This design was run with modified .lib files in place of the original ASAP7 PDK's. Gate delays, capacitances and power were changed (see the excerpt below), so these are not the results of the original ASAP7. The PDK's .lef, .gds and wire RC files are unchanged.

[config.mk]
export PLATFORM = asap7
export DESIGN_NAME = hazard_ctrl
export DESIGN_NICKNAME = d
export VERILOG_FILES = /design/src/rtl/hazard_pkg.sv /design/src/rtl/md_busy_timer.sv /design/src/rtl/hazard_ctrl.sv
export SDC_FILE = /design/constraint.sdc
export NUM_CORES = 1
export LEC_CHECK = 0
export BC_NLDM_LIB_FILES = /design/modified/asap7sc7p5t_AO_RVT_FF_nldm_211120.lib /design/modified/asap7sc7p5t_INVBUF_RVT_FF_nldm_220122.lib /design/modified/asap7sc7p5t_OA_RVT_FF_nldm_211120.lib /design/modified/asap7sc7p5t_SIMPLE_RVT_FF_nldm_211120.lib /design/modified/asap7sc7p5t_SEQ_RVT_FF_nldm_220123.lib
export BUFFER_PORTS_ARGS = -buffer_cell BUFx4_ASAP7_75t_R
export CAP_MARGIN = 20
export CORE_ASPECT_RATIO = 0.75
export CORE_MARGIN = 1
export CORE_UTILIZATION = 44
export CORNER = BC
export CTS_BUF_LIST = BUFx8_ASAP7_75t_R
export DETAILED_ROUTE_END_ITERATION = 16
export PLACE_DENSITY = 0.69
export SYNTH_ARGS = -nofsm -noshare
export SYNTH_HDL_FRONTEND = slang
export SYNTH_SLANG_ARGS = --single-unit
[constraint.sdc]
# times in ps, capacitances in fF
create_clock -name clk -period 250 [get_ports clk]
set_clock_uncertainty 5 [all_clocks]
set_input_delay 37.5 -clock clk [delete_from_list [all_inputs] [get_ports clk]]
set_output_delay 37.5 -clock clk [all_outputs]
set_load 2 [all_outputs]
[src/rtl/hazard_pkg.sv]
// Shared types and constants for the pipeline hazard controller and its mult/div timer.
package hazard_pkg;

  localparam int MD_CNT_W = 8;

  typedef enum logic {
    ST_IDLE = 1'b0,
    ST_BUSY = 1'b1
  } md_state_t;

  typedef enum logic [1:0] {
    PRI_BRANCH = 2'd0,
    PRI_STALL  = 2'd1,
    PRI_JUMP   = 2'd2,
    PRI_NONE   = 2'd3
  } pri_t;

endpackage

[src/rtl/md_busy_timer.sv]
// Down-counter timing the mult/div busy window: loaded on issue, decremented while busy.
module md_busy_timer
  import hazard_pkg::*;
#(
  parameter int LOAD_VAL = 31
) (
  input  logic clk,
  input  logic reset,
  input  logic load,
  input  logic dec,
  output logic expire
);

  logic [MD_CNT_W-1:0] cnt;

  always_ff @(posedge clk or posedge reset) begin
    if (reset)
      cnt <= '0;
    else if (load)
      cnt <= MD_CNT_W'(LOAD_VAL);
    else if (dec && (cnt != '0))
      cnt <= cnt - 1'b1;
  end

  assign expire = (cnt == '0);

endmodule

[src/rtl/hazard_ctrl.sv]
// Pipeline sequencing controller: load-use interlock, branch/jump flushes and the
// mult/div busy window, with a saturating count of stalled cycles.
module hazard_ctrl
  import hazard_pkg::*;
#(
  parameter int MD_LATENCY = 32,
  parameter int CNT_W      = 16
) (
  input  logic             clk,
  input  logic             reset,
  input  logic [4:0]       id_rs,
  input  logic [4:0]       id_rt,
  input  logic             id_uses_rs,
  input  logic             id_uses_rt,
  input  logic             id_jump,
  input  logic             id_md_start,
  input  logic             id_md_use,
  input  logic [4:0]       ex_rt,
  input  logic             ex_mem_read,
  input  logic             ex_branch_taken,
  output logic             pc_write,
  output logic             if_id_write,
  output logic             if_id_flush,
  output logic             id_ex_flush,
  output logic             md_busy,
  output logic [CNT_W-1:0] stall_cnt
);

  md_state_t state_q, state_d;
  pri_t      pri;
  logic      load_use, md_stall, issue, md_expire;

  assign load_use = ex_mem_read && (ex_rt != 5'd0) &&
                    ((id_uses_rs && (id_rs == ex_rt)) || (id_uses_rt && (id_rt == ex_rt)));
  assign md_stall = (state_q == ST_BUSY) && id_md_use;
  assign issue    = id_md_start && !ex_branch_taken && !load_use && !md_stall;

  md_busy_timer #(
    .LOAD_VAL(MD_LATENCY - 1)
  ) u_timer (
    .clk    (clk),
    .reset  (reset),
    .load   ((state_q == ST_IDLE) && issue),
    .dec    (state_q == ST_BUSY),
    .expire (md_expire)
  );

  always_ff @(posedge clk or posedge reset) begin
    if (reset)
      state_q <= ST_IDLE;
    else
      state_q <= state_d;
  end

  always_comb begin
    state_d = state_q;
    case (state_q)
      ST_IDLE: if (issue)     state_d = ST_BUSY;
      ST_BUSY: if (md_expire) state_d = ST_IDLE;
      default:                state_d = ST_IDLE;
    endcase
  end

  always_comb begin
    if (ex_branch_taken)            pri = PRI_BRANCH;
    else if (load_use || md_stall)  pri = PRI_STALL;
    else if (id_jump)               pri = PRI_JUMP;
    else                            pri = PRI_NONE;
  end

  // Reset forces a free-running, unflushed pipeline regardless of the hazard inputs.
  always_comb begin
    pc_write    = 1'b1;
    if_id_write = 1'b1;
    if_id_flush = 1'b0;
    id_ex_flush = 1'b0;
    md_busy     = !reset && (state_q == ST_BUSY);
    if (!reset) begin
      case (pri)
        PRI_BRANCH: begin
          if_id_flush = 1'b1;
          id_ex_flush = 1'b1;
        end
        PRI_STALL: begin
          pc_write    = 1'b0;
          if_id_write = 1'b0;
          id_ex_flush = 1'b1;
        end
        PRI_JUMP:  if_id_flush = 1'b1;
        default: ;
      endcase
    end
  end

  always_ff @(posedge clk or posedge reset) begin
    if (reset)
      stall_cnt <= '0;
    else if (!pc_write && (stall_cnt != {CNT_W{1'b1}}))
      stall_cnt <= stall_cnt + 1'b1;
  end

endmodule

[asap7_excerpts/config.mk]
# From asap7/config.mk (excerpt)
# The design's config.mk overrides what is set with ?=.
export DONT_USE_CELLS          = *x1p*_ASAP7* *xp*_ASAP7*
export DONT_USE_CELLS          += SDF* ICG*
export IO_PLACER_H             ?= M4
export IO_PLACER_V             ?= M5
export MIN_ROUTING_LAYER       ?= M2
export MIN_CLK_ROUTING_LAYER   ?= M4
export MAX_ROUTING_LAYER       ?= M7
[asap7_excerpts/tech.lef]
# From asap7/lef/asap7_tech_1x_201209.lef (excerpt)
LAYER M2
  TYPE ROUTING ;
  DIRECTION HORIZONTAL ;
  WIDTH 0.018 ;
  PITCH 0.045 0.036 ;
END M2
LAYER M3
  TYPE ROUTING ;
  DIRECTION VERTICAL ;
  PITCH 0.036 ;
  WIDTH 0.018 ;
END M3
LAYER M4
  TYPE ROUTING ;
  DIRECTION HORIZONTAL ;
  PITCH 0.048 ;
  WIDTH 0.024 ;
END M4
LAYER M5
  TYPE ROUTING ;
  DIRECTION VERTICAL ;
  PITCH 0.048 ;
  WIDTH 0.024 ;
END M5
LAYER M6
  TYPE ROUTING ;
  DIRECTION HORIZONTAL ;
  PITCH 0.064 ;
  WIDTH 0.032 ;
END M6
LAYER M7
  TYPE ROUTING ;
  DIRECTION VERTICAL ;
  PITCH 0.064 ;
  WIDTH 0.032 ;
  TYPE ROUTING ;
  DIRECTION VERTICAL ;
END M7
# From asap7/lef/asap7sc7p5t_28_R_1x_220121a.lef (excerpt)
SITE asap7sc7p5t
  CLASS CORE ;
  SIZE 0.054 BY 0.270 ;
END asap7sc7p5t
[asap7_excerpts/setRC.tcl]
# From asap7/setRC.tcl (excerpt)
# kohm/um and fF/um, for estimates until the routed wires are extracted.
set_layer_rc -layer M2 -resistance 4.62311E-02 -capacitance 1.84542E-01
set_layer_rc -layer M3 -resistance 3.63251E-02 -capacitance 1.53955E-01
set_layer_rc -layer M4 -resistance 2.03083E-02 -capacitance 1.89434E-01
set_layer_rc -layer M5 -resistance 1.93005E-02 -capacitance 1.71593E-01
set_layer_rc -layer M6 -resistance 1.18619E-02 -capacitance 1.76146E-01
set_layer_rc -layer M7 -resistance 1.25311E-02 -capacitance 1.47030E-01
set_wire_rc -signal -resistance 3.23151E-02 -capacitance 1.73323E-01
set_wire_rc -clock -resistance 5.13971E-02 -capacitance 1.44549E-01
[asap7_excerpts/modified/cells.lib]
/* modified .lib: these are not the original PDK's values */
/* Excerpt of the modified library that the flow read. Cells: for some kinds of gate, the type with
   the most total area after synthesis of the first run. It also covers part of the worst setup path
   after synthesis of the first run. Some of that path's arcs have their delay table, with only the
   index points near the path's slews and loads. Further tables are examples, with their first few
   index points only. All files have the units and conditions of the first. Everything else is left
   out. */
/* /design/modified/asap7sc7p5t_AO_RVT_FF_nldm_211120.lib (modified) */
library (asap7sc7p5t_AO_RVT_FF_nldm_211120) {
  delay_model : table_lookup;
  capacitive_load_unit (1,ff);
  leakage_power_unit : "1pW";
  time_unit : "1ps";
  voltage_unit : "1V";
  nom_voltage : 0.77;
  lu_table_template (delay_template_7x7_x1) {
    variable_1 : input_net_transition;
    variable_2 : total_output_net_capacitance;
  }
  cell (AOI21x1_ASAP7_75t_R) {
    area : 0.11664;
    leakage_power () {
      value : 36.3567;
    }
    pin (Y) {
      direction : output;
      function : "(!A1 * !B) + (!A2 * !B)";
      timing () {
        related_pin : "A1";
        timing_sense : negative_unate;
        timing_type : combinational;
        cell_rise (delay_template_7x7_x1) {
          index_1 ("5, 10");
          index_2 ("0.36, 0.72");
          values ( \
            "7.75858, 9.10568", \
            "8.98086, 10.4784" \
          );
        }
      }
    }
    pin (A1) {
      direction : input;
      capacitance : 1.27698;
      rise_capacitance : 1.25998;
      fall_capacitance : 1.27698;
    }
    pin (A2) {
      direction : input;
      capacitance : 1.12246;
      rise_capacitance : 1.12151;
      fall_capacitance : 1.12246;
    }
    pin (B) {
      direction : input;
      capacitance : 1.27887;
      rise_capacitance : 1.27887;
      fall_capacitance : 1.2763;
    }
  }
}
/* /design/modified/asap7sc7p5t_INVBUF_RVT_FF_nldm_220122.lib (modified) */
library (asap7sc7p5t_INVBUF_RVT_FF_nldm_211120) {
  lu_table_template (delay_template_7x7_x1) {
    variable_1 : input_net_transition;
    variable_2 : total_output_net_capacitance;
  }
  cell (BUFx12f_ASAP7_75t_R) {
    area : 0.26244;
    leakage_power () {
      value : 354.865;
    }
    pin (Y) {
      direction : output;
      function : "A";
    }
    pin (A) {
      direction : input;
      capacitance : 2.31556;
      rise_capacitance : 2.31556;
      fall_capacitance : 2.31125;
    }
  }
  cell (BUFx6f_ASAP7_75t_R) {
    area : 0.1458;
    pin (Y) {
      direction : output;
      function : "A";
      timing () {
        related_pin : "A";
        timing_sense : positive_unate;
        timing_type : combinational;
        cell_fall (delay_template_7x7_x1) {
          index_1 ("5, 10, 20");
          index_2 ("5.76, 11.52");
          values ( \
            "13.4259, 16.194", \
            "15.1339, 17.9225", \
            "18.2655, 21.003" \
          );
        }
      }
    }
    pin (A) {
      direction : input;
      capacitance : 1.18651;
      rise_capacitance : 1.18651;
      fall_capacitance : 1.18336;
    }
  }
  cell (INVx1_ASAP7_75t_R) {
    area : 0.04374;
    leakage_power () {
      value : 26.7453;
    }
    pin (Y) {
      direction : output;
      function : "!A";
      timing () {
        related_pin : "A";
        timing_sense : negative_unate;
        timing_type : combinational;
        cell_rise (delay_template_7x7_x1) {
          index_1 ("5, 10");
          index_2 ("0.72, 1.44");
          values ( \
            "5.3025, 7.31871", \
            "6.81146, 9.03558" \
          );
        }
      }
    }
    pin (A) {
      direction : input;
      capacitance : 0.676879;
      rise_capacitance : 0.676841;
      fall_capacitance : 0.676879;
    }
  }
}
/* /design/modified/asap7sc7p5t_OA_RVT_FF_nldm_211120.lib (modified) */
library (asap7sc7p5t_OA_RVT_FF_nldm_211120) {
  lu_table_template (delay_template_7x7_x1) {
    variable_1 : input_net_transition;
    variable_2 : total_output_net_capacitance;
  }
  cell (OA21x2_ASAP7_75t_R) {
    area : 0.10206;
    leakage_power () {
      value : 85.243;
    }
    pin (Y) {
      direction : output;
      function : "(A1 * B) + (A2 * B)";
      timing () {
        related_pin : "A1";
        timing_sense : positive_unate;
        timing_type : combinational;
        cell_rise (delay_template_7x7_x1) {
          index_1 ("5, 10");
          index_2 ("1.44, 2.88, 5.76");
          values ( \
            "20.9875, 24.3833, 30.1999", \
            "22.9486, 26.3452, 32.1573" \
          );
        }
      }
    }
    pin (A1) {
      direction : input;
      capacitance : 0.618357;
      rise_capacitance : 0.61012;
      fall_capacitance : 0.618357;
    }
    pin (A2) {
      direction : input;
      capacitance : 0.64849;
      rise_capacitance : 0.64849;
      fall_capacitance : 0.648421;
    }
    pin (B) {
      direction : input;
      capacitance : 0.636321;
      rise_capacitance : 0.636321;
      fall_capacitance : 0.629252;
    }
  }
}
/* /design/modified/asap7sc7p5t_SIMPLE_RVT_FF_nldm_211120.lib (modified) */
library (asap7sc7p5t_SIMPLE_RVT_FF_nldm_250407) {
  lu_table_template (delay_template_7x7) {
    variable_1 : input_net_transition;
    variable_2 : total_output_net_capacitance;
  }
  power_lut_template (power_template_7x7) {
    variable_1 : input_transition_time;
    variable_2 : total_output_net_capacitance;
  }
  cell (AND3x1_ASAP7_75t_R) {
    area : 0.08748;
    cell_leakage_power : 35.4653;
    leakage_power () {
      value : 35.4653;
    }
    pin (Y) {
      direction : output;
      function : "(A * B * C)";
    }
    pin (A) {
      direction : input;
      capacitance : 0.712121;
      rise_capacitance : 0.71114;
      fall_capacitance : 0.712121;
    }
    pin (B) {
      direction : input;
      capacitance : 0.667567;
      rise_capacitance : 0.667567;
      fall_capacitance : 0.655391;
    }
    pin (C) {
      direction : input;
      capacitance : 0.703505;
      rise_capacitance : 0.703505;
      fall_capacitance : 0.690491;
    }
  }
  cell (AND3x2_ASAP7_75t_R) {
    area : 0.10206;
    pin (Y) {
      direction : output;
      function : "(A * B * C)";
      timing () {
        related_pin : "C";
        timing_sense : positive_unate;
        timing_type : combinational;
        cell_fall (delay_template_7x7) {
          index_1 ("5, 10, 20");
          index_2 ("1.44, 2.88, 5.76, 11.52");
          values ( \
            "9.58767, 11.1498, 13.8577, 18.8792", \
            "10.8395, 12.4021, 15.1147, 20.1458", \
            "13.1739, 14.7385, 17.4614, 22.4932" \
          );
        }
      }
    }
    pin (A) {
      direction : input;
      capacitance : 0.712997;
      rise_capacitance : 0.712059;
      fall_capacitance : 0.712997;
    }
    pin (B) {
      direction : input;
      capacitance : 0.667445;
      rise_capacitance : 0.667445;
      fall_capacitance : 0.655472;
    }
    pin (C) {
      direction : input;
      capacitance : 0.703615;
      rise_capacitance : 0.703615;
      fall_capacitance : 0.690707;
    }
  }
  cell (NAND2x1_ASAP7_75t_R) {
    area : 0.08748;
    cell_leakage_power : 53.3066;
    leakage_power () {
      value : 53.3066;
    }
    pin (Y) {
      direction : output;
      function : "(!A) + (!B)";
      timing () {
        related_pin : "A";
        timing_sense : negative_unate;
        timing_type : combinational;
        cell_rise (delay_template_7x7) {
          index_1 ("5, 10, 20");
          index_2 ("0.72, 1.44, 2.88");
          values ( \
            "8.37534, 10.5378, 14.7412", \
            "10.1455, 12.3209, 16.5529", \
            "13.2778, 15.8662, 20.2651" \
          );
        }
      }
    }
    pin (A) {
      direction : input;
      capacitance : 0.895553;
      rise_capacitance : 0.895553;
      fall_capacitance : 0.867607;
    }
    pin (B) {
      direction : input;
      capacitance : 0.896856;
      rise_capacitance : 0.89552;
      fall_capacitance : 0.896856;
    }
  }
  cell (NOR2x1_ASAP7_75t_R) {
    area : 0.08748;
    cell_leakage_power : 33.0285;
    leakage_power () {
      value : 33.0285;
    }
    pin (Y) {
      direction : output;
      function : "(!A * !B)";
      timing () {
        related_pin : "A";
        timing_sense : negative_unate;
        timing_type : combinational;
        cell_rise (delay_template_7x7) {
          index_1 ("5, 10");
          index_2 ("0.72, 1.44, 2.88");
          values ( \
            "5.90341, 7.54702, 10.7617", \
            "6.96379, 8.65986, 11.8906" \
          );
        }
      }
      internal_power () {
        related_pin : "B";
        rise_power (power_template_7x7) {
          index_1 ("5, 10");
          index_2 ("0.72, 1.44");
          values ( \
            "0.431255, 0.441221", \
            "0.420174, 0.428439" \
          );
        }
      }
    }
    pin (A) {
      direction : input;
      capacitance : 1.24196;
      rise_capacitance : 1.20013;
      fall_capacitance : 1.24196;
    }
    pin (B) {
      direction : input;
      capacitance : 1.25878;
      rise_capacitance : 1.25878;
      fall_capacitance : 1.25654;
    }
  }
  cell (OR2x2_ASAP7_75t_R) {
    area : 0.08748;
    cell_leakage_power : 82.2352;
    leakage_power () {
      value : 82.2352;
    }
    pin (Y) {
      direction : output;
      function : "(A) + (B)";
    }
    pin (A) {
      direction : input;
      capacitance : 0.568378;
      rise_capacitance : 0.555896;
      fall_capacitance : 0.568378;
    }
    pin (B) {
      direction : input;
      capacitance : 0.566322;
      rise_capacitance : 0.566322;
      fall_capacitance : 0.565756;
    }
  }
  cell (OR4x1_ASAP7_75t_R) {
    area : 0.10206;
    pin (Y) {
      direction : output;
      function : "(A) + (B) + (C) + (D)";
      timing () {
        related_pin : "A";
        timing_sense : positive_unate;
        timing_type : combinational;
        cell_fall (delay_template_7x7) {
          index_1 ("20, 40, 80");
          index_2 ("1.44, 2.88");
          values ( \
            "35.3982, 41.2656", \
            "41.6212, 47.5941", \
            "50.7473, 56.7016" \
          );
        }
      }
    }
    pin (A) {
      direction : input;
      capacitance : 0.650361;
      rise_capacitance : 0.650361;
      fall_capacitance : 0.648826;
    }
    pin (B) {
      direction : input;
      capacitance : 0.607509;
      rise_capacitance : 0.596123;
      fall_capacitance : 0.607509;
    }
    pin (C) {
      direction : input;
      capacitance : 0.606211;
      rise_capacitance : 0.593669;
      fall_capacitance : 0.606211;
    }
    pin (D) {
      direction : input;
      capacitance : 0.624139;
      rise_capacitance : 0.610503;
      fall_capacitance : 0.624139;
    }
  }
  cell (TIEHIx1_ASAP7_75t_R) {
    area : 0.04374;
    cell_leakage_power : 0.389181;
    leakage_power () {
      value : 0.389181;
    }
    pin (H) {
      direction : output;
      function : "1";
    }
  }
  cell (XNOR2x1_ASAP7_75t_R) {
    area : 0.17496;
    pin (Y) {
      direction : output;
      function : "(A * B) + (!A * !B)";
      timing () {
        related_pin : "B";
        timing_sense : non_unate;
        timing_type : combinational;
        cell_rise (delay_template_7x7) {
          index_1 ("5, 10");
          index_2 ("0.72, 1.44");
          values ( \
            "8.76277, 11.033", \
            "10.1761, 12.4324" \
          );
        }
      }
    }
    pin (A) {
      direction : input;
      capacitance : 1.96703;
      rise_capacitance : 1.9148;
      fall_capacitance : 1.96703;
    }
    pin (B) {
      direction : input;
      capacitance : 1.98811;
      rise_capacitance : 1.97139;
      fall_capacitance : 1.98811;
    }
  }
  cell (XNOR2x2_ASAP7_75t_R) {
    area : 0.16038;
    cell_leakage_power : 108.055;
    leakage_power () {
      value : 108.055;
    }
    pin (Y) {
      direction : output;
      function : "(A * B) + (!A * !B)";
      internal_power () {
        related_pin : "B";
        rise_power (power_template_7x7) {
          index_1 ("5, 10, 20");
          index_2 ("1.44, 2.88");
          values ( \
            "1.15313, 1.17133", \
            "1.14212, 1.15923", \
            "1.13544, 1.15289" \
          );
        }
      }
    }
    pin (A) {
      direction : input;
      capacitance : 1.26622;
      rise_capacitance : 1.25872;
      fall_capacitance : 1.26622;
    }
    pin (B) {
      direction : input;
      capacitance : 1.18678;
      rise_capacitance : 1.18678;
      fall_capacitance : 1.07431;
    }
  }
}
/* /design/modified/asap7sc7p5t_SEQ_RVT_FF_nldm_220123.lib (modified) */
library (asap7sc7p5t_SEQ_RVT_FF_nldm_220123) {
  lu_table_template (delay_template_7x7) {
    variable_1 : input_net_transition;
    variable_2 : total_output_net_capacitance;
  }
  power_lut_template (passive_power_template_7x1) {
    variable_1 : input_transition_time;
  }
  cell (DFFASRHQNx1_ASAP7_75t_R) {
    area : 0.37908;
    leakage_power () {
      value : 135.376;
    }
    pin (QN) {
      direction : output;
      function : "IQN";
      timing () {
        related_pin : "CLK";
        timing_sense : non_unate;
        timing_type : rising_edge;
        cell_fall (delay_template_7x7) {
          index_1 ("5, 10");
          index_2 ("1.44, 2.88, 5.76");
          values ( \
            "31.5437, 36.4701, 43.9841", \
            "32.7428, 37.6697, 45.1814" \
          );
        }
      }
    }
    pin (CLK) {
      direction : input;
      capacitance : 0.543404;
      rise_capacitance : 0.543404;
      fall_capacitance : 0.543195;
      internal_power () {
        when : "(!D * !RESETN * !SETN * !QN)";
        rise_power (passive_power_template_7x1) {
          index_1 ("5, 10");
          values ( \
            "0.35457, 0.34944" \
          );
        }
      }
    }
    pin (D) {
      direction : input;
      capacitance : 0.673303;
      rise_capacitance : 0.673303;
      fall_capacitance : 0.670152;
    }
    pin (RESETN) {
      direction : input;
      capacitance : 0.867142;
      rise_capacitance : 0.867142;
      fall_capacitance : 0.864327;
    }
    pin (SETN) {
      direction : input;
      capacitance : 1.25762;
      rise_capacitance : 1.25508;
      fall_capacitance : 1.25762;
    }
    ff (IQN,IQNN) {
      clear : "!SETN";
      clocked_on : "CLK";
      next_state : "!D";
      preset : "!RESETN";
    }
  }
}
Results with the modified .lib:
After elaboration in Yosys (flattened, before gate mapping)
Index checks and enable logic that the tools add are counted.

$add $sub $neg: 2. Equality and inequality tests: 5. Mux-type cells: 14. Bitwise gates (word level): 1. Reduce and logical (&&, ||, !) cells: 26.

Operators with widths (count): $add 16x1->16 const B (1); $mux 8 (2); $ne 16x16->1 const B (1); $logic_and 1x1->1 (12); $eq 5x5->1 (2); $mux 1 (9); $logic_not 8->1 (1); $reduce_bool 8->1 (1); $sub 8x1->8 const B (1); $logic_not 1->1 (5); $reduce_bool 5->1 (1); $mux 2 (2); $reduce_or 2->1 (2); $eq 2x1->1 const B (1); $eq 2x2->1 const B (1); $logic_not 2->1 (1); $logic_or 1x1->1 (2); $pmux 1 s2 (1); $reduce_bool 2->1 (1); $not 1->1 (1).

Register bits: 25. Input bits: 24. Output and inout port bits: 21. Logic and storage cells: 51.

Longest topological paths before layout
Gate-level depths: netlist of the first run.

Depth in word-level cells: 12. Gate-level depth with buffers: 8. Gate-level depth less buffers: 6.

Hierarchy
A second synthesis of the first run with hierarchy kept.

Cell total of the unflattened synthesis: 163. Area total of the unflattened synthesis: 23.955 um^2.

Modules (own cells, without submodules): hazard_ctrl (times used 1, cells an instance 116, area each 16.738 um^2, sequential area each 6.444 um^2); md_busy_timer (times used 1, cells an instance 47, area each 7.217 um^2, sequential area each 3.033 um^2).

Worst setup path after synthesis of the first run
No wires, ideal clock.

Path kind: register to register. Start: register stall_cnt[0]. End: register stall_cnt[3]. Setup time: 12.1 ps. Data arrival time: 219.0 ps. Required time: 232.9 ps. Slack: 13.9 ps. Stages on the path, launching flop included: 9. Path buffers: 2. Clock period less this slack: 236.1 ps. Cell sequence: DFFASRHQNx1 -> OR4x1 -> OR4x1 -> OR4x1 -> AND3x2 -> BUFx6f -> BUFx12f -> AND3x2 -> XNOR2x1.

Longest elaborated chain between the ends: 2. Elaborated cells between the ends (all ways): 3. Classes of those cells: add/sub: 1; eq/ne: 1; reduce/logical: 1.

Ends and longest elaborated chain: from (decl) (RTL line hazard_ctrl.sv:26) `output logic [CNT_W-1:0] stall_cnt`; from (signal assigned) (RTL line hazard_ctrl.sv:99) `stall_cnt <= stall_cnt + 1'b1;`; parallel branches: the longest is 2 deep, another holds $add 16x1->16.

Several ways; the timed one is not identified. A chain may end at the register's enable or synchronous reset.

Worst setup path in the final report of the first run
Start: register stall_cnt[3]. End: register stall_cnt[11].

The elaborated chain is that of the path after synthesis.

Cells and area after synthesis of the first run, for the excerpt's cell types
Instances and area: DFFASRHQNx1 (count 25, area 9.477 um^2); XNOR2x2 (count 15, area 2.406 um^2); XNOR2x1 (count 8, area 1.400 um^2); NOR2x1 (count 14, area 1.225 um^2); AOI21x1 (count 9, area 1.050 um^2); INVx1 (count 21, area 0.919 um^2); AND3x1 (count 8, area 0.700 um^2); OR2x2 (count 6, area 0.525 um^2); NAND2x1 (count 5, area 0.437 um^2); OR4x1 (count 3, area 0.306 um^2); BUFx12f (count 1, area 0.262 um^2); AND3x2 (count 2, area 0.204 um^2); OA21x2 (count 2, area 0.204 um^2); BUFx6f (count 1, area 0.146 um^2); TIEHIx1 (count 1, area 0.044 um^2); other types (15) (count 30, area 3.368 um^2); all cells (count 151, area 22.672 um^2).

Worst setup path after synthesis of the first run, arc by arc
No wires, ideal clock.

Path kind: register to register. Clock arrival at the launching flip-flop: 0.0 ps.

Arc by arc: DFFASRHQNx1 (pins CLK -> QN, transitions rise -> fall, input transition 0.0 ps, fanout 4, load capacitance 4.53 fF, cell delay 39.6 ps); OR4x1 (pins A -> Y, transitions fall -> fall, input transition 27.0 ps, fanout 3, load capacitance 1.94 fF, cell delay 39.6 ps); OR4x1 (pins D -> Y, transitions fall -> fall, input transition 20.4 ps, fanout 3, load capacitance 2.42 fF, cell delay 42.4 ps); OR4x1 (pins C -> Y, transitions fall -> fall, input transition 23.2 ps, fanout 1, load capacitance 0.69 fF, cell delay 35.0 ps); AND3x2 (pins C -> Y, transitions fall -> fall, input transition 12.3 ps, fanout 1, load capacitance 1.18 fF, cell delay 11.1 ps); BUFx6f (pins A -> Y, transitions fall -> fall, input transition 4.9 ps, fanout 7, load capacitance 6.40 fF, cell delay 13.7 ps); BUFx12f (pins A -> Y, transitions fall -> fall, input transition 8.9 ps, fanout 10, load capacitance 11.81 fF, cell delay 15.5 ps); AND3x2 (pins C -> Y, transitions fall -> fall, input transition 9.6 ps, fanout 2, load capacitance 3.23 fF, cell delay 12.6 ps); XNOR2x1 (pins B -> Y, transitions fall -> rise, input transition 8.1 ps, fanout 1, load capacitance 0.67 fF, cell delay 9.5 ps).

Data arrival time: 219.0 ps. Required time: 232.9 ps. Slack: 13.9 ps.

Results with the modified .lib:
==> impl_metrics.sql, run 1 <==
INSERT INTO impl_metrics (metric_group, metric, value, unit) VALUES
('route', 'drt-pass1-iter-count', '4', ''),
('floorplanning', 'die_width', '10.3', 'um'),
('min_path', 'hold_path.startpoint', 'u_timer.cnt[7]', ''),
('yosys', 'synth_sequential_area_ratio', '41.8', '%'),
('clocking', 'worstSkewPairLatency', '36', 'ps'),
('global_route', 'globalRouteTotalUtil', '6.52', '%'),
('critical_path', 'worst_path_max_delay_cell', 'OR4x1', ''),
('yosys', 'synth-warning-count', '1', ''),
('clocking', 'clock_path_buffers', '2', ''),
('yosys', 'synth_largest_type_area_fraction', '41.8', '%'),
('placement', 'dp_slack', '12.1', 'ps'),
('floorplanning', 'die_area', '84.5', 'um2'),
('timing', 'slew_viol_final', '0', ''),
('yosys', 'ys_ff_latch', '25', ''),
('pwr', 'pint', '0.000400', 'W'),
('floorplanning', 'rows', '22', ''),
('critical_path', 'cp.arrival', '266', 'ps'),
('timing', 'fin_ws', '10.3', 'ps'),
('critical_path', 'worst-path-buf-inv', '0', ''),
('finish', 'fin_nets', '247', ''),
('critical_path', 'timing.critical_path.cells', 'OR4x1 > OR4x1 > OR4x1 > AND3x2 > AND3x1 > XNOR2x1', ''),
('pwr', 'power.switching_fraction', '35.2', '%'),
('pwr', 'pwr-share-clk', '15.6', '%'),
('yosys', 'synth.top_cells.by_area', 'DFFASRHQNx1 42%, XNOR2x2 11%, XNOR2x1 6.2%, NOR2x1 5.4%, AOI21x1 4.6%', ''),
('clocking', 'ctsHoldBuffers', '0', ''),
('global_route', 'globalRouteOverflowTotal', '0', ''),
('pwr', 'sequentialPowerShare', '41.2', '%'),
('flow_run', 'max_cap_viol_count', '0', ''),
('finish', 'n_fill_cell', '260', ''),
('global_route', 'largest_net_degree_at_the_start_of_global_routing', '26', ''),
('yosys', 'post_synth.cell_area_avg', '0.150', 'um2'),
('clocking', 'clkTransAtPathRegs', '14', 'ps'),
('timing', 'setup-tns-final', '0', 'ps'),
('finish', 'ant_diodes', '0', ''),
('clocking', 'cts_post_setup_buffers_inserted', '0', ''),
('timing', 'setup-violations-final', '0', ''),
('timing', 'finalCritPeriodShare', '95.9', '%'),
('pwr', 'power.combinational.fraction', '43.2', '%'),
('floorplanning', 'start_util', '46.2', '%'),
('clocking', 'cts_root_buf', 'BUFx8', ''),
('placement', 'last_weighted_congestion_value_of_the_routability_driven_placer', '0.517', ''),
('pwr', 'powerDensity', '20700', 'mW/mm2'),
('placement', 'postPlaceCellArea', '29.2', 'um2'),
('critical_path', 'worstPathRequired', '276', 'ps'),
('route', 'detail_route.vias_per_cell', '5.85', ''),
('timing', 'slew-limit-headroom', '81.4', '%'),
('clocking', 'numClockSinks', '25', ''),
('yosys', 'synth_async_sr_flop_share', '100', '%'),
('placement', 'dp_hpwl', '337', 'um'),
('clocking', 'postCtsResizedCells', '0', ''),
('route', 'routed-via-count', '1557', ''),
('timing', 'max_freq', '4170', 'MHz'),
('global_route', 'first_global_vias', '1623', ''),
('critical_path', 'end_kind', 'flip-flop', ''),
('floorplanning', 'core-area', '49.1', 'um2'),
('timing', 'max_slew.worst_pin.slew', '59.6', 'ps'),
('critical_path', 'critPathLaunchType', 'flip-flop', ''),
('finish', 'area_growth_syn_to_layout', '31.4', '%'),
('yosys', 'syn_inst', '151', ''),
('yosys', 'synthesis.area', '22.7', 'um2'),
('clocking', 'tritoncts_clock_tree', 'built', ''),
('pwr', 'power_switching', '0.000217', 'W'),
('finish', 'post_route_cells_drive_above_1_share', '40.5', '%'),
('status', 'status', 'complete, no violations', ''),
('critical_path', 'crit_fanout', '16', ''),
('critical_path', 'crit_path_frequent_cell', 'OR4x1', ''),
('yosys', 'synth.distinct_cells', '30', ''),
('floorplanning', 'io-pin-count', '45', ''),
('critical_path', 'r2r_start', 'stall_cnt[3]', ''),
('route', 'drc', '0', ''),
('yosys', 'synthFlopType', 'DFFASRHQNx1', '');
[metal layers]
metal | vias to the layer above | wire length [um] | track usage [%]
M1 | 598 | - | -
M2 | 846 | 153 | 13.5
M3 | 72 | 208 | 13.6
M4 | 41 | 19 | 1.73
M5 | 0 | 29 | 3.00
M6 | 0 | 0 | 0
M7 | - | 0 | 0
[worst register-to-register path: stages (launching register included)]
cell         delay, ps
DFFASRHQNx1         40
OR4x1               42
OR4x1               45
OR4x1               37
AND3x2              25
AND3x1              22
XNOR2x1             20
[synthesized netlist by cell type (all sizes together) (2+ instances only)]
master and instances:
XOR2 2, XNOR2 23, OR3 3, OA21 2
NOR2 14, AND3 10, NAND2 5, AND2 6
DFFASRHQN 25, OR5 2, OR2 7, INV 21
AOI21 9, BUF 4, OR4 3, AND4 8
[power groups by stage]
stage	registers, W	clock network, W	logic [W]
2_1_floorplan	0.000257	0	0.000209
3_3_place_gp	0.000258	0	0.000263
3_5_place_dp	0.000259	0	0.000267
4_1_cts	0.000255	0.0000978	0.000268
5_1_grt	0.000258	0.000101	0.000279
6_report	0.000254	0.0000963	0.000266
[path summary, 6_finish.rpt]
path                                  end  cells after the start
setup / recovery            stall_cnt[11]                      6
max in group asynchronous    stall_cnt[3]                      3
hold / removal             u_timer.cnt[7]                      1
setup reg to reg            stall_cnt[11]                      6
hold reg to reg            u_timer.cnt[7]                      1
min in group asynchronous    stall_cnt[1]                      3
[registers in the layout (all words and copies together) (netlist names)]
register,flops
state_q,1
u_timer.cnt,8
stall_cnt,16
[cell type report]
type | instances | area (um2) | share of cell area (%)
Multi-Input combinational cell | 100 | 11.7 | 39.2
Inverter | 21 | 0.919 | 3.08
Sequential cell | 25 | 9.48 | 31.8
Clock inverter | 1 | 0.0729 | 0.245
Clock buffer | 3 | 0.525 | 1.76
Tie cell | 25 | 1.09 | 3.67
Tap cell | 44 | 1.28 | 4.31
Timing Repair Buffer | 47 | 4.75 | 15.9
[through the flow]
step           instances  util (%)  hold slack, ps
2_1_floorplan        175         -            24.5
3_3_place_gp         262      59.5            26.1
3_5_place_dp         262      59.5            25.7
4_1_cts              266      60.7            26.8
5_1_grt              266      60.7            27.7
6_report             266      60.7            26.8
[cells in the final DEF (no fill, tap or decap), types with 8 or more instances in the layout]
| cell | count |
|---|---|
| BUFx4 | 44 |
| DFFASRHQNx1 | 25 |
| TIEHIx1 | 25 |
| INVx1 | 21 |
| XNOR2x2 | 15 |
| NOR2x1 | 14 |
| AOI21x1 | 9 |
| AND3x1 | 8 |
| XNOR2x1 | 8 |
[logic make-up after synthesis]
kind of cell	Yosys count	synth area share, %
simple gates	59	24.7
xor+xnor	25	18.2
flops	25	41.8
buf+inv	25	6.50
compound gates	16	8.62
other cells	1	0.193
(Power assumes the default switching activity.)
==> run 2: changes to the inputs <==
--- a/config.mk
+++ b/config.mk
@@ -8,13 +8,15 @@
 export BC_NLDM_LIB_FILES = /design/modified/asap7sc7p5t_AO_RVT_FF_nldm_211120.lib /design/modified/asap7sc7p5t_INVBUF_RVT_FF_nldm_220122.lib /design/modified/asap7sc7p5t_OA_RVT_FF_nldm_211120.lib /design/modified/asap7sc7p5t_SIMPLE_RVT_FF_nldm_211120.lib /design/modified/asap7sc7p5t_SEQ_RVT_FF_nldm_220123.lib
 export BUFFER_PORTS_ARGS = -buffer_cell BUFx4_ASAP7_75t_R
 export CAP_MARGIN = 20
+export CELL_PAD_IN_SITES_DETAIL_PLACEMENT = 1
+export CELL_PAD_IN_SITES_GLOBAL_PLACEMENT = 1
 export CORE_ASPECT_RATIO = 0.75
 export CORE_MARGIN = 1
 export CORE_UTILIZATION = 44
 export CORNER = BC
 export CTS_BUF_LIST = BUFx8_ASAP7_75t_R
 export DETAILED_ROUTE_END_ITERATION = 16
-export PLACE_DENSITY = 0.69
+export PLACE_DENSITY_LB_ADDON = 0.1
 export SYNTH_ARGS = -nofsm -noshare
 export SYNTH_HDL_FRONTEND = slang
 export SYNTH_SLANG_ARGS = --single-unit
Results with the modified .lib:
==> run 2 against run 1 <==
Compared with the run above:
- maximum frequency grew 0.50%
- largest power group unchanged
- die area is the same
- clock-buffer cell count stayed put
- register-to-register slack gained 5 ps
- final cell count grew 0.38%
- highest routed layer unchanged
- worst setup slack improved by 1.2 ps
- via count grew 1.5%
- non-clock buffer count rose by 1
- core utilization grew 0.18 points
- hold slack lost 0.10 ps
- design area is 0.29% higher
==> impl_metrics.sql, run 2 (synthesized netlist as in run 1, its figures left out) <==
INSERT INTO impl_metrics (metric_group, metric, value, unit) VALUES
('pwr', 'power_switching', '0.000222', 'W'),
('critical_path', 'end_kind', 'primary output', ''),
('status', 'status', 'complete, no violations', ''),
('placement', 'place.port_buffers', '44', ''),
('global_route', 'first_global_vias', '1580', ''),
('critical_path', 'cp.arrival', '196', 'ps'),
('timing', 'finalCritPeriodShare', '95.4', '%'),
('clocking', 'numClockSinks', '25', ''),
('pwr', 'power.combinational.fraction', '43.9', '%'),
('floorplanning', 'die_width', '10.3', 'um'),
('route', 'post_drt_wl_per_cell', '1.69', 'um'),
('floorplanning', 'die_area', '84.5', 'um2'),
('finish', 'fin_area', '29.9', 'um2'),
('pwr', 'pint', '0.000402', 'W'),
('timing', 'final-hold-violation-count', '0', ''),
('critical_path', 'worst_r2r_path_depth', '6', ''),
('critical_path', 'r2r_slack', '15', 'ps'),
('pwr', 'totalPowerFinal', '0.000624', 'W'),
('pwr', 'power.switching_fraction', '35.6', '%'),
('critical_path', 'crit_fanout', '4', ''),
('route', 'routed-via-count', '1580', ''),
('min_path', 'worstHoldPathType', 'flip-flop to flip-flop', ''),
('finish', 'fin_nets', '248', ''),
('floorplanning', 'start_util', '46.2', '%'),
('min_path', 'min_delay_path_depth', '1', ''),
('floorplanning', 'die_height', '8.22', 'um'),
('placement', 'last_weighted_congestion_value_of_the_routability_driven_placer', '0.554', ''),
('finish', 'mostFrequentLayoutCells', '44 x BUFx4, 25 x DFFASRHQNx1, 25 x TIEHIx1, 21 x INVx1, 15 x XNOR2x2', ''),
('clocking', 'clock_path_buffers', '2', ''),
('clocking', 'postCtsResizedCells', '0', ''),
('clocking', 'clkTransAtPathRegs', '20', 'ps'),
('finish', 'layout.core_utilization', '60.9', '%'),
('pwr', 'leakagePower', '12.8', 'nW'),
('critical_path', 'critical_path.startpoint', 'state_q', ''),
('floorplanning', 'io-pin-count', '45', ''),
('finish', 'area_growth_syn_to_layout', '31.8', '%'),
('global_route', 'globalRouteOverflowTotal', '0', ''),
('pwr', 'sequentialPowerShare', '40.4', '%'),
('finish', 'final_common_cell', 'BUFx4', ''),
('finish', 'post_route_cells_drive_above_1_share', '40.8', '%'),
('timing', 'setup-tns-final', '0', 'ps'),
('clocking', 'tritoncts.num_buffers', '3', ''),
('global_route', 'globalRouteTotalUtil', '6.90', '%'),
('finish', 'number_of_flip_flops_under_the_largest_register_name', '16', ''),
('floorplanning', 'rows', '22', ''),
('timing', 'max_slew.worst_pin.slew', '62.3', 'ps'),
('global_route', 'largest_net_degree_at_the_start_of_global_routing', '26', ''),
('critical_path', 'critical_path.reg2reg.endpoint', 'stall_cnt[8]', ''),
('timing', 'slew-limit-headroom', '80.5', '%'),
('timing', 'setup-violations-final', '0', ''),
('critical_path', 'worstPathRequired', '208', 'ps'),
('pwr', 'pwr-share-clk', '15.7', '%'),
('pwr', 'powerDensity', '20900', 'mW/mm2'),
('route', 'drt-pass1-iter-count', '2', ''),
('finish', 'n_fill_cell', '364', ''),
('route', 'drc', '0', ''),
('clocking', 'cts_post_setup_buffers_inserted', '0', ''),
('timing', 'slew_viol_final', '0', ''),
('pwr', 'vdd_ir_drop_max', '0.00670', 'V'),
('global_route', 'grt_first_pass_wirelength', '755', 'um'),
('finish', 'ant_diodes', '0', ''),
('placement', 'dp_hpwl', '359', 'um'),
('critical_path', 'critPathLaunchType', 'flip-flop', ''),
('placement', 'postPlaceCellArea', '29.3', 'um2'),
('clocking', 'htreeDepth', '1', ''),
('clocking', 'tritoncts_clock_tree', 'built', ''),
('critical_path', 'worstSetupEndpoint', 'pc_write', ''),
('route', 'final_antenna_violating_net_count', '0', ''),
('route', 'detail_route.vias_per_cell', '5.92', ''),
('critical_path', 'r2r_start', 'stall_cnt[1]', ''),
('timing', 'post-route-min-period', '239', 'ps'),
('clocking', 'ctsHoldBuffers', '0', ''),
('finish', 'regMostFlops', 'stall_cnt', ''),
('route', 'wirelength', '451', 'um'),
('floorplanning', 'core-area', '49.1', 'um2'),
('timing', 'grt_setup_unrepaired', 'no', ''),
('finish', 'top_regs', 'stall_cnt x16, u_timer.cnt x8, state_q x1', ''),
('route', 'drt-initial-drc-count', '28', ''),
('flow_run', 'max_cap_viol_count', '0', ''),
('critical_path', 'path_class', 'flip-flop to primary output', ''),
('clocking', 'worstSkewPairLatency', '38', 'ps'),
('clocking', 'cts_root_buf', 'BUFx8', ''),
('timing', 'max_freq', '4190', 'MHz');
[run 2: metal layers]
layer	global-route usage [%]	vias to the layer above	wire length, um
M2	15.4	877	183
M1	-	598	-
M6	0	0	0
M4	2.10	29	26
M7	0	-	0
M5	1.93	0	17
M3	14.2	76	224
[run 2: worst min-delay path by stage]
| stage | endpoint | start | slack [ps] |
|---|---|---|---|
| after floorplan | u_timer.cnt[7] | u_timer.cnt[7] | 25 |
| after global placement | u_timer.cnt[7] | u_timer.cnt[7] | 26 |
| after detailed placement | u_timer.cnt[7] | u_timer.cnt[7] | 27 |
| after CTS | u_timer.cnt[7] | u_timer.cnt[7] | 27 |
| after global routing | u_timer.cnt[7] | u_timer.cnt[7] | 28 |
| final | u_timer.cnt[7] | u_timer.cnt[7] | 27 |
[run 2: worst max-delay path: stages (launching register included)]
cell	delay [ps]
DFFASRHQNx1	41
INVx1	19
NAND2x1	19
AOI211x1	25
NAND2x1	28
BUFx4	26
[run 2: power groups by stage]
stage	sequential [W]	combinational, W	clock (W)
2_1_floorplan	0.000257	0.000209	0
4_1_cts	0.000253	0.000276	0.0000983
3_3_place_gp	0.000255	0.000269	0
5_1_grt	0.000256	0.000287	0.000102
3_5_place_dp	0.000257	0.000274	0
6_report	0.000252	0.000274	0.0000978
[run 2: final cells by class]
class | count | area (um2) | area share [%]
tie cells | 25 | 1.09 | 3.66
multi-input cells | 100 | 11.7 | 39.1
flip-flops and latches | 25 | 9.48 | 31.7
repair buffers | 48 | 4.84 | 16.2
clock inverters | 1 | 0.0729 | 0.244
well taps | 44 | 1.28 | 4.29
clock buffers | 3 | 0.525 | 1.76
inverters | 21 | 0.919 | 3.07
[run 2: per-stage QoR]
step | hold WS, ps | cells | setup WS, ps
6_report | 26.7 | 267 | 11.5
5_1_grt | 27.7 | 267 | 2.03
4_1_cts | 27.2 | 267 | 12.2
3_5_place_dp | 26.6 | 263 | 14.6
3_3_place_gp | 26.0 | 263 | 14.7
2_1_floorplan | 24.5 | 175 | 13.9
==> run 3: changes to the inputs <==
--- a/config.mk
+++ b/config.mk
@@ -17,6 +17,8 @@
 export CTS_BUF_LIST = BUFx8_ASAP7_75t_R
 export DETAILED_ROUTE_END_ITERATION = 16
 export PLACE_DENSITY_LB_ADDON = 0.1
+export REMOVE_ABC_BUFFERS = 1
+export SKIP_CTS_REPAIR_TIMING = 1
 export SYNTH_ARGS = -nofsm -noshare
 export SYNTH_HDL_FRONTEND = slang
 export SYNTH_SLANG_ARGS = --single-unit
Results with the modified .lib:
==> run 3 against run 2 <==
Compared with the run above:
- flip-flop and latch count did not move
- design area rose by 0.15%
- hold slack got worse by 0.90 ps
- total power rose by 0.65%
- maximum frequency fell by 0.44%
- final cell count did not move
- worst setup slack got worse by 1.1 ps
- via count fell by 2.7%
==> impl_metrics.sql, run 3 (synthesized netlist as in run 1, its figures left out) <==
INSERT INTO impl_metrics (metric_group, metric, value, unit) VALUES
('critical_path', 'r2r_slack', '10', 'ps'),
('finish', 'top_regs', 'stall_cnt x16, u_timer.cnt x8, state_q x1', ''),
('timing', 'setup-tns-final', '0', 'ps'),
('global_route', 'globalRouteTotalUtil', '6.52', '%'),
('route', 'drc', '0', ''),
('pwr', 'pwr-share-clk', '16.2', '%'),
('finish', 'post_route_cells_drive_above_1_share', '40.8', '%'),
('timing', 'final-hold-violation-count', '0', ''),
('timing', 'max_slew.worst_pin.slew', '59.6', 'ps'),
('clocking', 'tritoncts_clock_tree', 'built', ''),
('finish', 'ant_diodes', '0', ''),
('finish', 'area_growth_syn_to_layout', '32.0', '%'),
('critical_path', 'end_kind', 'flip-flop', ''),
('timing', 'max_freq', '4170', 'MHz'),
('finish', 'number_of_flip_flops_under_the_largest_register_name', '16', ''),
('route', 'wirelength', '445', 'um'),
('route', 'drt-pass1-iter-count', '2', ''),
('global_route', 'globalRouteOverflowTotal', '0', ''),
('floorplanning', 'io-pin-count', '45', ''),
('clocking', 'clock_path_buffers', '2', ''),
('route', 'drt-initial-drc-count', '7', ''),
('clocking', 'clkTransAtPathRegs', '16', 'ps'),
('clocking', 'numClockSinks', '25', ''),
('route', 'final_antenna_violating_net_count', '0', ''),
('timing', 'slew_viol_final', '0', ''),
('clocking', 'worstSkewPairLatency', '36', 'ps'),
('min_path', 'min_delay_path_depth', '1', ''),
('pwr', 'totalPowerFinal', '0.000628', 'W'),
('critical_path', 'cp.arrival', '266', 'ps'),
('critical_path', 'path_class', 'flip-flop to flip-flop', ''),
('pwr', 'power.switching_fraction', '35.7', '%'),
('timing', 'hold_slack', '25.8', 'ps'),
('floorplanning', 'start_util', '46.2', '%'),
('pwr', 'powerDensity', '21000', 'mW/mm2'),
('pwr', 'power_switching', '0.000224', 'W'),
('critical_path', 'critPathLaunchType', 'flip-flop', ''),
('global_route', 'grt_first_pass_wirelength', '715', 'um'),
('pwr', 'vdd_ir_drop_max', '0.00772', 'V'),
('clocking', 'tritoncts.num_buffers', '3', ''),
('min_path', 'worstHoldPathType', 'flip-flop to flip-flop', ''),
('status', 'status', 'complete, no violations', ''),
('floorplanning', 'die_width', '10.3', 'um'),
('route', 'post_drt_wl_per_cell', '1.67', 'um'),
('global_route', 'first_global_vias', '1534', ''),
('critical_path', 'worst_r2r_path_depth', '6', ''),
('timing', 'finalCritPeriodShare', '95.8', '%'),
('finish', 'mostFrequentLayoutCells', '44 x BUFx4, 25 x DFFASRHQNx1, 25 x TIEHIx1, 21 x INVx1, 15 x XNOR2x2', ''),
('finish', 'fin_area', '29.9', 'um2'),
('pwr', 'sequentialPowerShare', '40.2', '%'),
('finish', 'final_common_cell', 'BUFx4', ''),
('floorplanning', 'rows', '22', ''),
('timing', 'setup-violations-final', '0', ''),
('clocking', 'htreeDepth', '1', ''),
('timing', 'grt_setup_unrepaired', 'no', ''),
('placement', 'postPlaceCellArea', '29.3', 'um2'),
('clocking', 'cts_root_buf', 'BUFx8', ''),
('floorplanning', 'die_area', '84.5', 'um2'),
('finish', 'fin_nets', '248', ''),
('global_route', 'largest_net_degree_at_the_start_of_global_routing', '26', ''),
('finish', 'n_fill_cell', '366', ''),
('finish', 'final-instance-count-excl-fill', '267', ''),
('placement', 'dp_hpwl', '372', 'um'),
('timing', 'slew-limit-headroom', '81.4', '%'),
('floorplanning', 'die_height', '8.22', 'um'),
('placement', 'place.port_buffers', '44', ''),
('pwr', 'power.combinational.fraction', '43.6', '%'),
('pwr', 'leakagePower', '12.8', 'nW'),
('route', 'routed-via-count', '1538', ''),
('placement', 'last_weighted_congestion_value_of_the_routability_driven_placer', '0.534', ''),
('floorplanning', 'core-area', '49.1', 'um2'),
('pwr', 'pint', '0.000404', 'W'),
('flow_run', 'max_cap_viol_count', '0', ''),
('critical_path', 'crit_fanout', '16', ''),
('placement', 'placedCellCount', '263', ''),
('finish', 'regMostFlops', 'stall_cnt', ''),
('timing', 'post-route-min-period', '240', 'ps'),
('critical_path', 'worstPathRequired', '277', 'ps'),
('route', 'detail_route.vias_per_cell', '5.76', '');
-- run 3: area by class of cell --
type                    instances  area [um2]  share of cell area, %
repair buffers                 48        4.84                   16.2
clock buffers                   3       0.525                   1.75
inverters                      21       0.919                   3.07
tie cells                      25        1.09                   3.65
flip-flops and latches         25        9.48                   31.7
clock inverters                 1       0.117                  0.390
well taps                      44        1.28                   4.29
multi-input cells             100        11.7                   39.0
-- run 3: power by group through the flow --
stage	clock [W]	combinational (W)	sequential, W
final	0.000102	0.000274	0.000253
after global routing	0.000106	0.000283	0.000256
after CTS	0.000103	0.000275	0.000253
after detailed placement	0	0.000273	0.000257
after global placement	0	0.000270	0.000256
after floorplan	0	0.000205	0.000257
-- run 3: routing by layer --
layer | wire length, um | vias to the layer above | share of wire, % | track usage (%)
M4 | 28 | 23 | 6.3 | 1.96
M7 | 0 | - | 0 | 0
M1 | - | 600 | - | -
M6 | 0 | 0 | 0 | 0
M5 | 19 | 0 | 4.3 | 1.93
M2 | 185 | 838 | 42 | 14.9
M3 | 211 | 77 | 47 | 13.0
-- run 3: critical path, stage by stage (launching register included) --
cell         delay (ps)
DFFASRHQNx1          38
OR4x1                42
OR4x1                46
OR4x1                37
AND3x2               24
AND3x1               19
XNOR2x1              19
-- run 3: worst paths after layout --
kind,from,to
hold reg to reg,u_timer.cnt[7],u_timer.cnt[7]
max in group asynchronous,reset,stall_cnt[6]
hold / removal,u_timer.cnt[7],u_timer.cnt[7]
setup / recovery,stall_cnt[1],stall_cnt[8]
min in group asynchronous,reset,stall_cnt[15]
setup reg to reg,stall_cnt[1],stall_cnt[8]
-- run 3: metrics by stage --
step	utilization, %	setup slack, ps
global placement	59.7	16.4
detailed placement	59.7	14.1
CTS	61.0	11.4
global route	61.0	5.12
floorplan	-	23.0
finish	61.0	10.4
